File: config.mk
export PLATFORM = asap7
export DESIGN_NAME = kb_dir_queue
export DESIGN_NICKNAME = d
export VERILOG_FILES = /design/src/rtl/kb_dir_queue.sv
export SDC_FILE = /design/constraint.sdc
export NUM_CORES = 1
export LEC_CHECK = 0
export BUFFER_PORTS_ARGS = -buffer_cell BUFx2_ASAP7_75t_R
export CAP_MARGIN = 20
export CORE_ASPECT_RATIO = 1.1
export CORE_MARGIN = 1.5
export CORE_UTILIZATION = 30
export CORNER = BC
export DETAILED_ROUTE_END_ITERATION = 10
export GPL_TIMING_DRIVEN = 0
export PLACE_DENSITY = 0.57
export RECOVER_POWER = 100
export SLEW_MARGIN = 25
export SYNTH_ARGS = -nofsm -noshare
export SYNTH_HDL_FRONTEND = slang
export SYNTH_SLANG_ARGS = --single-unit
File: constraint.sdc
# times in ps, capacitances in fF
create_clock -name CLOCK_50 -period 371 [get_ports CLOCK_50]
set_input_delay 74.2 -clock CLOCK_50 [delete_from_list [all_inputs] [get_ports CLOCK_50]]
set_output_delay 74.2 -clock CLOCK_50 [all_outputs]
set_load 5 [all_outputs]
File: src/rtl/kb_dir_queue.sv
// kb_dir_queue: PS/2 scan-byte parser feeding a small direction FIFO for the
// snake game. Decodes W/A/S/D, arrow keys and Enter, filters duplicates and
// reversals, and releases one queued direction per game tick.
//
// Event semantics: there is no valid/ready handshake here. A byte is consumed
// exactly once, on the cycle the synchronized GotCode shows a 1->0 transition;
// the game tick `step` is a one-cycle pulse that pops at most one entry, and
// the keyboard side is never back-pressured (rejected keys pulse `drop`).
module kb_dir_queue #(
  parameter int DEPTH = 4,
  parameter int CW    = 3
) (
  input  logic          CLOCK_50,
  input  logic          rst,
  input  logic [7:0]    SC0,
  input  logic          GotCode,
  input  logic          step,
  input  logic          clear,
  output logic [1:0]    dir,
  output logic          start,
  output logic [CW-1:0] pending,
  output logic          drop
);

  localparam int AW = $clog2(DEPTH);

  localparam logic [1:0] ST_IDLE    = 2'd0;
  localparam logic [1:0] ST_EXT     = 2'd1;
  localparam logic [1:0] ST_BRK     = 2'd2;
  localparam logic [1:0] ST_EXT_BRK = 2'd3;

  localparam logic [1:0] DIR_UP    = 2'b00;
  localparam logic [1:0] DIR_DOWN  = 2'b01;
  localparam logic [1:0] DIR_LEFT  = 2'b10;
  localparam logic [1:0] DIR_RIGHT = 2'b11;

  logic          got_q1, got_q2, got_q3;
  logic          byte_evt;
  logic [1:0]    state, state_nxt;
  logic          key_vld, key_start;
  logic [1:0]    key_dir;
  logic [1:0]    mem [DEPTH];
  logic [AW-1:0] wr_ptr, rd_ptr, tail_idx;
  logic [1:0]    ref_dir;
  logic          full, is_dup, is_rev, push, pop, reject;

  // GotCode is asynchronous: two synchronizer stages plus one for edge detect.
  always_ff @(posedge CLOCK_50) begin
    if (!rst) begin
      got_q1 <= 1'b1;
      got_q2 <= 1'b1;
      got_q3 <= 1'b1;
    end else begin
      got_q1 <= GotCode;
      got_q2 <= got_q1;
      got_q3 <= got_q2;
    end
  end

  // Falling edge of the synchronized strobe marks a completed scan byte.
  assign byte_evt = got_q3 & ~got_q2;

  // Prefix tracking and key decode for the current byte event.
  always_comb begin
    state_nxt = state;
    key_vld   = 1'b0;
    key_dir   = DIR_UP;
    key_start = 1'b0;
    if (byte_evt) begin
      case (state)
        ST_IDLE: begin
          case (SC0)
            8'hE0: state_nxt = ST_EXT;
            8'hF0: state_nxt = ST_BRK;
            8'h1D: begin key_vld = 1'b1; key_dir = DIR_UP;    end
            8'h1B: begin key_vld = 1'b1; key_dir = DIR_DOWN;  end
            8'h1C: begin key_vld = 1'b1; key_dir = DIR_LEFT;  end
            8'h23: begin key_vld = 1'b1; key_dir = DIR_RIGHT; end
            8'h5A: key_start = 1'b1;
            default: ;
          endcase
        end
        ST_EXT: begin
          case (SC0)
            8'hF0: state_nxt = ST_EXT_BRK;
            8'hE0: state_nxt = ST_EXT;
            default: begin
              state_nxt = ST_IDLE;
              case (SC0)
                8'h75: begin key_vld = 1'b1; key_dir = DIR_UP;    end
                8'h72: begin key_vld = 1'b1; key_dir = DIR_DOWN;  end
                8'h6B: begin key_vld = 1'b1; key_dir = DIR_LEFT;  end
                8'h74: begin key_vld = 1'b1; key_dir = DIR_RIGHT; end
                default: ;
              endcase
            end
          endcase
        end
        // Byte after F0 (plain or extended) is a break code: consume silently.
        default: state_nxt = ST_IDLE;
      endcase
    end
  end

  // Parser state and the start pulse; clear is a game restart and leaves the
  // parser (and a concurrent Enter) alone.
  always_ff @(posedge CLOCK_50) begin
    if (!rst) begin
      state <= ST_IDLE;
      start <= 1'b0;
    end else begin
      state <= state_nxt;
      start <= key_start;
    end
  end

  // New keys are judged against the last direction the snake will take: the
  // queue tail if anything is queued, else the live direction.
  assign tail_idx = wr_ptr - 1'b1;
  assign ref_dir  = (pending != '0) ? mem[tail_idx] : dir;
  assign full     = (pending == CW'(DEPTH));
  assign is_dup   = (key_dir == ref_dir);
  assign is_rev   = (key_dir == (ref_dir ^ 2'b01));
  assign pop      = step && (pending != '0);
  // A tick in the same cycle frees a slot, so a full queue can still accept.
  assign push     = key_vld && !is_dup && !is_rev && (!full || step);
  assign reject   = key_vld && !is_dup && (is_rev || (full && !step));

  // Queue bookkeeping: pointers, occupancy, applied direction, drop pulse.
  always_ff @(posedge CLOCK_50) begin
    if (!rst) begin
      dir     <= DIR_UP;
      pending <= '0;
      wr_ptr  <= '0;
      rd_ptr  <= '0;
      drop    <= 1'b0;
    end else if (clear) begin
      dir     <= DIR_UP;
      pending <= '0;
      wr_ptr  <= '0;
      rd_ptr  <= '0;
      drop    <= 1'b0;
    end else begin
      drop <= reject;
      if (push) wr_ptr <= wr_ptr + 1'b1;
      if (pop) begin
        dir    <= mem[rd_ptr];
        rd_ptr <= rd_ptr + 1'b1;
      end
      case ({push, pop})
        2'b10:   pending <= pending + 1'b1;
        2'b01:   pending <= pending - 1'b1;
        default: ;
      endcase
    end
  end

  // Queue storage; contents are only meaningful below `pending`, so no reset.
  always_ff @(posedge CLOCK_50) begin
    if (rst && !clear && push) mem[wr_ptr] <= key_dir;
  end

endmodule

==> results.py, run 1 <==
metrics = {
    "yosys": {
        "yosys_register_bits": 24,
        "synth_most_common_cell": "INVx1",
        "synth_top_area_cell": "DFFHQNx1",
        "yosysTopAreaCellShare": 0.3044,
        "syn_area_sq_um": 22.99,
        "synth_comb_area_leader": "simple AND/OR/NAND/NOR gates",
        "synth-simple-area-share": 0.3393,
        "synthesis.instances": 198,
        "synth_cell_types": 26,
        "yosys-top-cells-area": "DFFHQNx1 30%, NAND2x1 7.2%, AO21x1 5.7%, OA21x2 5.3%, AND2x2 4.9%",
        "synth.avg_cell_area_sq_um": 0.1161,
        "synth_top_cells_by_count": "26 x INVx1, 24 x DFFHQNx1, 19 x NAND2x1",
        "async_reset_ff_frac": 0,
        "synth_flop_cell": "DFFHQNx1",
        "yosysWarnings": 1,
        "yosysSeqAreaShare": 0.3044,
        "synth-adder-area-share": 0,
        "synth_compound_area_frac": 0.2397,
        "synthesis.nets": 211,
        "synth_xor_area_frac": 0.04883,
    },
    "clock_network": {
        "cts-resized-gates": 0,
        "clk-insertion-delay-late_ps": 37,
        "path_clk_slew_ps": 30,
        "cts_hold_buf": 0,
        "htreeDepth": 1,
        "cts_max_path_buffers": 2,
        "numClockSinks": 24,
        "cts_buffers": 3,
        "clockRootBuffer": "BUFx2",
        "cts_tree": "built",
        "postCtsSetupRepairBufs": 0,
    },
    "floorplanning": {
        "initial_core_util": 0.3103,
        "core_sq_um": 74.10,
        "die_x_um": 11.35,
        "die_h_um": 12.18,
        "num_rows": 33,
        "pin_count": 20,
        "dieArea_sq_um": 138.2,
    },
    "finish": {
        "final_cell_area_sq_um": 26.55,
        "post-route-util": 0.3583,
        "final_cells": 286,
        "fillers": 400,
        "drive_gt1_frac": 0.3182,
        "final_nets": 234,
        "antenna_cells": 0,
        "area_growth_pct": 15.47,
    },
    "worst_hold_path": {
        "whs_endpoint": "got_q2",
        "min_path_type": "reg2reg",
        "whs_path_depth": 1,
        "min-delay-start": "got_q1",
    },
    "pwr": {
        "power_density_mw_per_mm2": 6082,
        "peakVddDrop_mv": 1.185,
        "leakage_nw": 17.61,
        "total_power_mw": 0.1615,
    },
    "worst_setup_path": {
        "worst-path-max-fanout": 8,
        "crit_arrival_ps": 316,
        "r2r-start": "state[1]",
        "cpMaxStageDelayCell": "OR5x1",
        "cp-start-kind": "primary input",
        "cp.depth": 11,
        "r2r_slack_ps": 92,
        "cp_cell_sequence": "BUFx2 -> INVx2 -> OR3x1 -> OR5x1 -> AOI21x1 -> OAI21x1 -> XOR2x2 -> OR3x1 -> BUFx2 -> OR4x1 -> AOI21x1",
        "crit_buf_inv": 3,
        "worstSetupPathType": "in2reg",
        "r2r_cells": 9,
        "rr_endpoint": "mem[1][0]",
        "max_stage_delay_ps": 38,
        "endpoint_kind": "register",
        "crit_family": "simple AND/OR/NAND/NOR gates",
        "required_ps": 399,
    },
    "sta": {
        "maxSlewHeadroom": 0.8596,
        "rsz0062_at_grt": "no",
        "fmax_mhz": 3468,
        "tightest_slew_ps": 44.94,
        "setup-tns-final_ps": 0,
        "post-route-period-util": 0.7773,
        "hold_viol_final": 0,
        "min_period_ps": 288.4,
        "setup_viol": 0,
        "fin_skew_ps": 3.215,
        "maxSlewViolCount": 0,
    },
    "routing": {
        "post-route-drc-count": 0,
        "m2Wirelength_um": 187,
        "m3_length_um": 200,
        "wl_m4_um": 32,
        "final_antenna_net_count": 0,
        "dr.pass1.iters": 4,
        "drt-total-wl_um": 437,
        "drt_iter0_drc": 40,
        "num_vias": 1754,
        "vias_per_cell": 6.133,
        "wl_per_cell_um": 1.528,
    },
    "place": {
        "io_buffers": 18,
        "hpwl_um": 356.1,
        "gp_congestion": 0.5372,
        "dpl-instance-area_sq_um": 26.23,
        "dp.cells": 282,
    },
    "run": {
        "drv_cap": 0,
    },
    "status": {
        "status": "complete, no violations",
    },
    "global_route": {
        "grt_pass1_vias": 1630,
        "grt_max_degree": 14,
        "grtUsageTotal": 0.03949,
        "grt_first_pass_wirelength_um": 715,
        "grt.overflow.total": 0,
    },
}
## metal layers
metal,GRT usage,vias up,part of all wire
M7,0,-,0
M6,0,0,0
M5,0.01631,0,0.037
M4,0.01154,13,0.073
M3,0.07381,69,0.46
M2,0.09125,932,0.43
M1,-,740,-
## flip-flops by register name, indices dropped and copies added (netlist names)
signal / cells
got_q1: 1
wr_ptr: 2
got_q2: 1
drop: 1
mem: 8
state: 2
pending: 3
rd_ptr: 2
got_q3: 1
dir: 2
start: 1
## power breakdown
part / total (mW) / internal, mW / switching [mW]
Clock: 0.0483 / 0.0176 / 0.0308
Sequential: 0.0977 / 0.0973 / 0.000397
Combinational: 0.0154 / 0.00547 / 0.00992
## per-stage QoR
stage	hold slack, ps	setup WS (ps)
6_report	32.07	82.64
3_3_place_gp	30.60	44.04
2_1_floorplan	30.38	75.97
5_1_grt	33.52	77.66
3_5_place_dp	31.62	43.15
4_1_cts	32.93	89.00
## how the worst max path moves through the flow
stage | start | endpoint | slack, ps
floorplan | SC0[1] | mem[1][1] | 76
global placement | SC0[1] | mem[1][1] | 44
detailed placement | SC0[4] | mem[1][1] | 43
CTS | SC0[4] | mem[1][0] | 89
global route | SC0[3] | wr_ptr[1] | 78
finish | SC0[4] | mem[1][0] | 83
## placed cells by master, fill, tap and decap left out, types with 8 or more instances in the layout
| master | synthesis | final |
|---|---|---|
| AND2x2 | 13 | 13 |
| AO21x1 | 15 | 15 |
| AOI21x1 | 9 | 9 |
| BUFx2 | 3 | 25 |
| DFFHQNx1 | 24 | 24 |
| INVx1 | 26 | 26 |
| NAND2x1 | 19 | 19 |
| NOR2x1 | 8 | 8 |
| OA211x2 | 8 | 8 |
| OA21x2 | 12 | 12 |
| OR3x1 | 13 | 13 |
| OR4x1 | 9 | 9 |
## logic make-up after synthesis
group	count (synthesis)
buffers and inverters	32
flip-flops	24
AND/OR/NAND/NOR	83
XOR/XNOR	7
AO/OA/AOI/OAI	52
## cell type report
cell class	count	area [sq um]	area share
repair buffers	18	1.312	0.04942
clock buffers	4	0.3353	0.01263
flip-flops and latches	24	6.998	0.2636
inverters	28	1.254	0.04723
well taps	66	1.925	0.07249
multi-input cells	142	14.43	0.5437
plain buffers	4	0.2916	0.01098
(Power assumes the default switching activity.)
==> inputs of run 2 (changes only) <==
PLACE_DENSITY = 0.59   (was 0.57)
clock period = 240 ps   (was 371 ps; I/O delays follow)
==> results.py, run 2 (synthesized netlist as in run 1, its figures left out) <==
metrics = {
    "global_route": {
        "grt.overflow.total": 0,
        "grtUsageTotal": 0.04187,
        "grt_pass1_vias": 1740,
        "grt_max_degree": 13,
        "grt_first_pass_wirelength_um": 764,
    },
    "pwr": {
        "clockPowerShare": 0.261,
        "intPower_mw": 0.1771,
        "swShare": 0.2636,
        "leakage_nw": 20.03,
        "pwr-share-seq": 0.628,
        "p_comb_frac": 0.111,
        "total_power_mw": 0.2405,
        "power_switching_mw": 0.06339,
        "peakVddDrop_mv": 2.049,
        "power_density_mw_per_mm2": 8524,
    },
    "floorplanning": {
        "num_rows": 33,
        "initial_core_util": 0.3103,
        "pin_count": 20,
        "dieArea_sq_um": 138.2,
        "core_sq_um": 74.10,
        "die_h_um": 12.18,
        "die_x_um": 11.35,
    },
    "clock_network": {
        "cts_tree": "built",
        "cts_max_path_buffers": 2,
        "numClockSinks": 24,
        "cts_hold_buf": 0,
        "clk-insertion-delay-late_ps": 37,
        "path_clk_slew_ps": 30,
        "cts_buffers": 3,
        "clockRootBuffer": "BUFx2",
        "htreeDepth": 1,
    },
    "worst_setup_path": {
        "worstSetupPathType": "reg2reg",
        "worst-path-max-fanout": 7,
        "crit_buf_inv": 1,
        "required_ps": 267,
        "max_stage_delay_ps": 45,
        "cp-start-kind": "register",
        "crit_family": "simple AND/OR/NAND/NOR gates",
        "crit_path_frequent_cell": "OR4x1",
        "cpMaxStageDelayCell": "DFFHQNx1",
        "endpoint_kind": "register",
        "crit_arrival_ps": 274,
        "cp_cell_sequence": "NAND2x1 -> OR5x1 -> OR4x1 -> AND2x2 -> AO21x2 -> OR3x1 -> BUFx6f -> OR4x1 -> AOI21x1",
    },
    "routing": {
        "vias_per_cell": 6.084,
        "drt-total-wl_um": 458,
        "final_antenna_net_count": 0,
        "post-route-drc-count": 0,
        "wl_per_cell_um": 1.542,
        "num_vias": 1807,
        "drt_iter0_drc": 41,
        "dr.pass1.iters": 2,
    },
    "finish": {
        "mostFrequentLayoutCells": "25 x BUFx2, 24 x INVx1, 23 x DFFHQNx1, 18 x NAND2x1, 14 x AO21x1",
        "largestRegisters": "mem: 8 flops, pending: 3 flops",
        "final_nets": 246,
        "drive_gt1_frac": 0.3766,
        "largest-register": "mem",
        "area_growth_pct": 22.70,
        "final_common_cell": "BUFx2",
        "antenna_cells": 0,
        "fillers": 370,
        "largest_reg_flops": 8,
    },
    "sta": {
        "whs_ps": 17.49,
        "min_period_ps": 246.5,
        "fin_skew_ps": 3.299,
        "setup_viol": 3,
        "hold_viol_final": 0,
        "rsz0062_at_grt": "yes",
        "fmax_mhz": 4056,
        "maxSlewHeadroom": 0.8762,
        "maxSlewViolCount": 0,
        "tightest_slew_ps": 39.61,
        "setup-tns-final_ps": -17.53,
        "layout_setup_ws_ps": -6.536,
        "post-route-period-util": 1.027,
    },
    "run": {
        "drv_cap": 0,
    },
    "status": {
        "status": "finished, violations left",
        "failed_checks": "setup timing",
    },
    "place": {
        "gp_congestion": 0.5196,
        "hpwl_um": 362.9,
        "io_buffers": 18,
    },
    "worst_hold_path": {
        "min_path_type": "in2reg",
    },
}
[run 2: changes by cell type in the layout (fill, tap and decap cells not counted), moves of 2 or more]
cell   change
INVx2      -2
INVx1      -2
INVx3      +2
BUFx3     +11
[run 2: final cells by class]
cell class | count | area [sq um] | area share
Multi-Input combinational cell | 142 | 14.68 | 0.5204
Sequential cell | 24 | 7.013 | 0.2486
Timing Repair Buffer | 30 | 2.347 | 0.08320
Tap cell | 66 | 1.925 | 0.06822
Inverter | 28 | 1.662 | 0.05891
Buffer | 4 | 0.3645 | 0.01292
Clock buffer | 3 | 0.2187 | 0.007752
[run 2: layer usage]
layer | track usage | vias to the layer above | routed length (um) | part of all wire
M1 | - | 763 | - | -
M6 | 0 | 0 | 0 | 0
M5 | 0.01275 | 0 | 17 | 0.037
M7 | 0 | - | 0 | 0
M4 | 0.01124 | 15 | 31 | 0.068
M3 | 0.08919 | 74 | 230 | 0.50
M2 | 0.08848 | 955 | 179 | 0.39
[run 2: worst min-delay path, delay by kind of cell]
family,cells,cell delay (ps)
buffers and inverters,2,15
and+or+nand+nor,1,5
[run 2: metrics by stage]
| step | cells | cell area [sq um] | worst slack (ps) | util |
|---|---|---|---|---|
| 3_5_place_dp | 282 | 26.64 | -54.68 | 0.3595 |
| 3_3_place_gp | 282 | 26.64 | -54.39 | 0.3595 |
| 2_1_floorplan | 198 | 23.40 | -18.32 | - |
| 5_1_grt | 297 | 28.21 | -12.18 | 0.3808 |
| 6_report | 297 | 28.21 | -6.536 | 0.3808 |
| 4_1_cts | 295 | 28.04 | -1.869 | 0.3784 |
[run 2: final timing paths]
path | start | to | slack, ps | depth (start not counted)
worst max-delay path | state[1] | mem[1][0] | -7 | 9
worst min-delay path | GotCode | got_q1 | 17 | 3
worst max register to register | state[1] | mem[1][0] | -7 | 9
worst min register to register | got_q1 | got_q2 | 32 | 1
[run 2: power by group through the flow]
| stage | Clock, mW | Sequential, mW | Combinational [mW] |
|---|---|---|---|
| floorplan | 0 | 0.157 | 0.0144 |
| global placement | 0 | 0.157 | 0.0258 |
| detailed placement | 0 | 0.157 | 0.0256 |
| CTS | 0.0652 | 0.151 | 0.0260 |
| global route | 0.0690 | 0.151 | 0.0277 |
| finish | 0.0628 | 0.151 | 0.0266 |
[run 2: what timing repair did]
action	in CTS	in global routing
pin swaps	13	8
endpoints found under the hold margin	0	0
gates resized for setup	4	1
setup buffers	10	2
endpoints found under the setup margin	11	8
==> inputs of run 3 (changes only) <==
CORE_MARGIN = unset   (was 1.5)
CORE_UTILIZATION = 40   (was 30)
PLACE_DENSITY = 0.69   (was 0.59)
clock period = 310 ps   (was 240 ps; I/O delays follow)
==> results.py, run 3 (synthesized netlist as in run 1, its figures left out) <==
metrics = {
    "status": {
        "status": "complete, no violations",
    },
    "worst_setup_path": {
        "crit_start": "wr_ptr[0]",
        "r2r_cells": 9,
        "required_ps": 339,
        "max_stage_delay_ps": 56,
        "worst-path-max-fanout": 9,
        "endpoint_kind": "register",
        "cpMaxStageDelayCell": "DFFHQNx1",
        "crit_arrival_ps": 314,
        "crit_buf_inv": 2,
        "cp.depth": 9,
        "worstSetupPathType": "reg2reg",
        "cp-start-kind": "register",
        "r2r-start": "wr_ptr[0]",
        "cp_cell_sequence": "INVx1 -> OA211x2 -> AO221x1 -> OA21x2 -> XOR2x2 -> OR3x1 -> BUFx3 -> OR4x1 -> AOI21x1",
        "crit_family": "compound AO/OA/AOI/OAI gates",
    },
    "sta": {
        "setup_viol": 0,
        "maxSlewHeadroom": 0.8353,
        "post-route-period-util": 0.9197,
        "setup-tns-final_ps": 0,
        "fin_skew_ps": 3.401,
        "hold_viol_final": 0,
        "whs_ps": 29.93,
        "fmax_mhz": 3507,
        "tightest_slew_ps": 52.70,
        "layout_setup_ws_ps": 24.89,
        "maxSlewViolCount": 0,
        "rsz0062_at_grt": "no",
        "min_period_ps": 285.1,
    },
    "clock_network": {
        "cts_max_path_buffers": 2,
        "cts_tree": "built",
        "clk-insertion-delay-late_ps": 38,
        "path_clk_slew_ps": 32,
        "clockRootBuffer": "BUFx2",
        "cts-resized-gates": 0,
        "cts_hold_buf": 0,
        "numClockSinks": 24,
        "htreeDepth": 1,
        "postCtsSetupRepairBufs": 0,
        "cts_buffers": 3,
    },
    "routing": {
        "final_antenna_net_count": 0,
        "wl_per_cell_um": 1.507,
        "num_vias": 1772,
        "dr.pass1.iters": 4,
        "post-route-drc-count": 0,
        "drt_iter0_drc": 46,
        "vias_per_cell": 6.374,
        "drt-total-wl_um": 419,
    },
    "worst_hold_path": {
        "whs_path_depth": 1,
        "min_path_type": "reg2reg",
        "min-delay-start": "got_q1",
    },
    "floorplanning": {
        "num_rows": 29,
        "initial_core_util": 0.4089,
        "die_x_um": 9.228,
        "die_h_um": 9.951,
        "core_sq_um": 56.24,
        "dieArea_sq_um": 91.83,
        "pin_count": 20,
    },
    "pwr": {
        "power_switching_mw": 0.05131,
        "power_density_mw_per_mm2": 7232,
        "leakage_nw": 17.53,
        "peakVddDrop_mv": 1.855,
        "clockPowerShare": 0.286,
        "pwr-share-seq": 0.617,
        "intPower_mw": 0.1383,
        "swShare": 0.2706,
        "p_comb_frac": 0.097,
    },
    "global_route": {
        "grt_max_degree": 15,
        "grt_pass1_vias": 1675,
        "grt_first_pass_wirelength_um": 694,
        "grtUsageTotal": 0.05847,
        "grt.overflow.total": 0,
    },
    "finish": {
        "area_growth_pct": 14.01,
        "final_cells": 278,
        "largest_reg_flops": 8,
        "drive_gt1_frac": 0.3091,
        "largest-register": "mem",
        "final_common_cell": "INVx1",
        "fillers": 330,
        "post-route-util": 0.4662,
        "largestRegisters": "mem: 8 flops, pending: 3 flops",
        "final_nets": 234,
        "antenna_cells": 0,
        "mostFrequentLayoutCells": "27 x INVx1, 24 x BUFx2, 24 x DFFHQNx1, 20 x NAND2x1, 15 x AO21x1",
    },
    "place": {
        "dp.cells": 274,
        "hpwl_um": 338.3,
        "io_buffers": 18,
        "post-place-ws_ps": -4.267,
        "gp_congestion": 0.5120,
    },
    "run": {
        "drv_cap": 0,
    },
}
[run 3: cell count changes in the layout (fill, tap and decap cells not counted), sizes merged]
cell and delta:
BUF -12, CKINVDC -1, INV +2
[run 3: layout make-up]
class	instances	area, sq um	area share
Sequential cell	24	6.998	0.2670
Clock inverter	1	0.07290	0.002781
Timing Repair Buffer	18	1.312	0.05006
Multi-Input combinational cell	142	14.38	0.5484
Buffer	4	0.3062	0.01168
Clock buffer	3	0.2187	0.008343
Inverter	28	1.239	0.04727
Tap cell	58	1.691	0.06452
[run 3: through the flow]
stage / power, mW / area (sq um)
2_1_floorplan: 0.1324 / 22.99
3_3_place_gp: 0.1401 / 26.00
3_5_place_dp: 0.1401 / 26.00
4_1_cts: 0.1915 / 26.29
5_1_grt: 0.1951 / 26.21
6_report: 0.1896 / 26.21
[run 3: per-layer routing]
| layer | wire, um | track usage | up-vias |
|---|---|---|---|
| M7 | 0 | 0 | - |
| M6 | 0 | 0 | 0 |
| M5 | 15 | 0.02708 | 0 |
| M4 | 26 | 0.01325 | 13 |
| M3 | 210 | 0.1220 | 82 |
| M2 | 167 | 0.1212 | 937 |
| M1 | - | - | 740 |
[run 3: worst register-to-register path, stage by stage (launching register included)]
cell      delay, ps
DFFHQNx1         56
INVx1            31
OA211x2          39
AO221x1          22
OA21x2           15
XOR2x2           24
OR3x1            21
BUFx3            18
OR4x1            38
AOI21x1          11
[run 3: final timing paths]
path                    end  slack (ps)
setup / recovery  mem[1][0]          25
hold / removal       got_q2          30
setup reg to reg  mem[1][0]          25
hold reg to reg      got_q2          30
[run 3: power groups by stage]
| stage | clock network [mW] | logic (mW) | registers, mW |
|---|---|---|---|
| 6_report | 0.0543 | 0.0183 | 0.117 |
| 5_1_grt | 0.0589 | 0.0191 | 0.117 |
| 2_1_floorplan | 0 | 0.0107 | 0.122 |
| 3_5_place_dp | 0 | 0.0185 | 0.122 |
| 3_3_place_gp | 0 | 0.0184 | 0.122 |
| 4_1_cts | 0.0559 | 0.0185 | 0.117 |
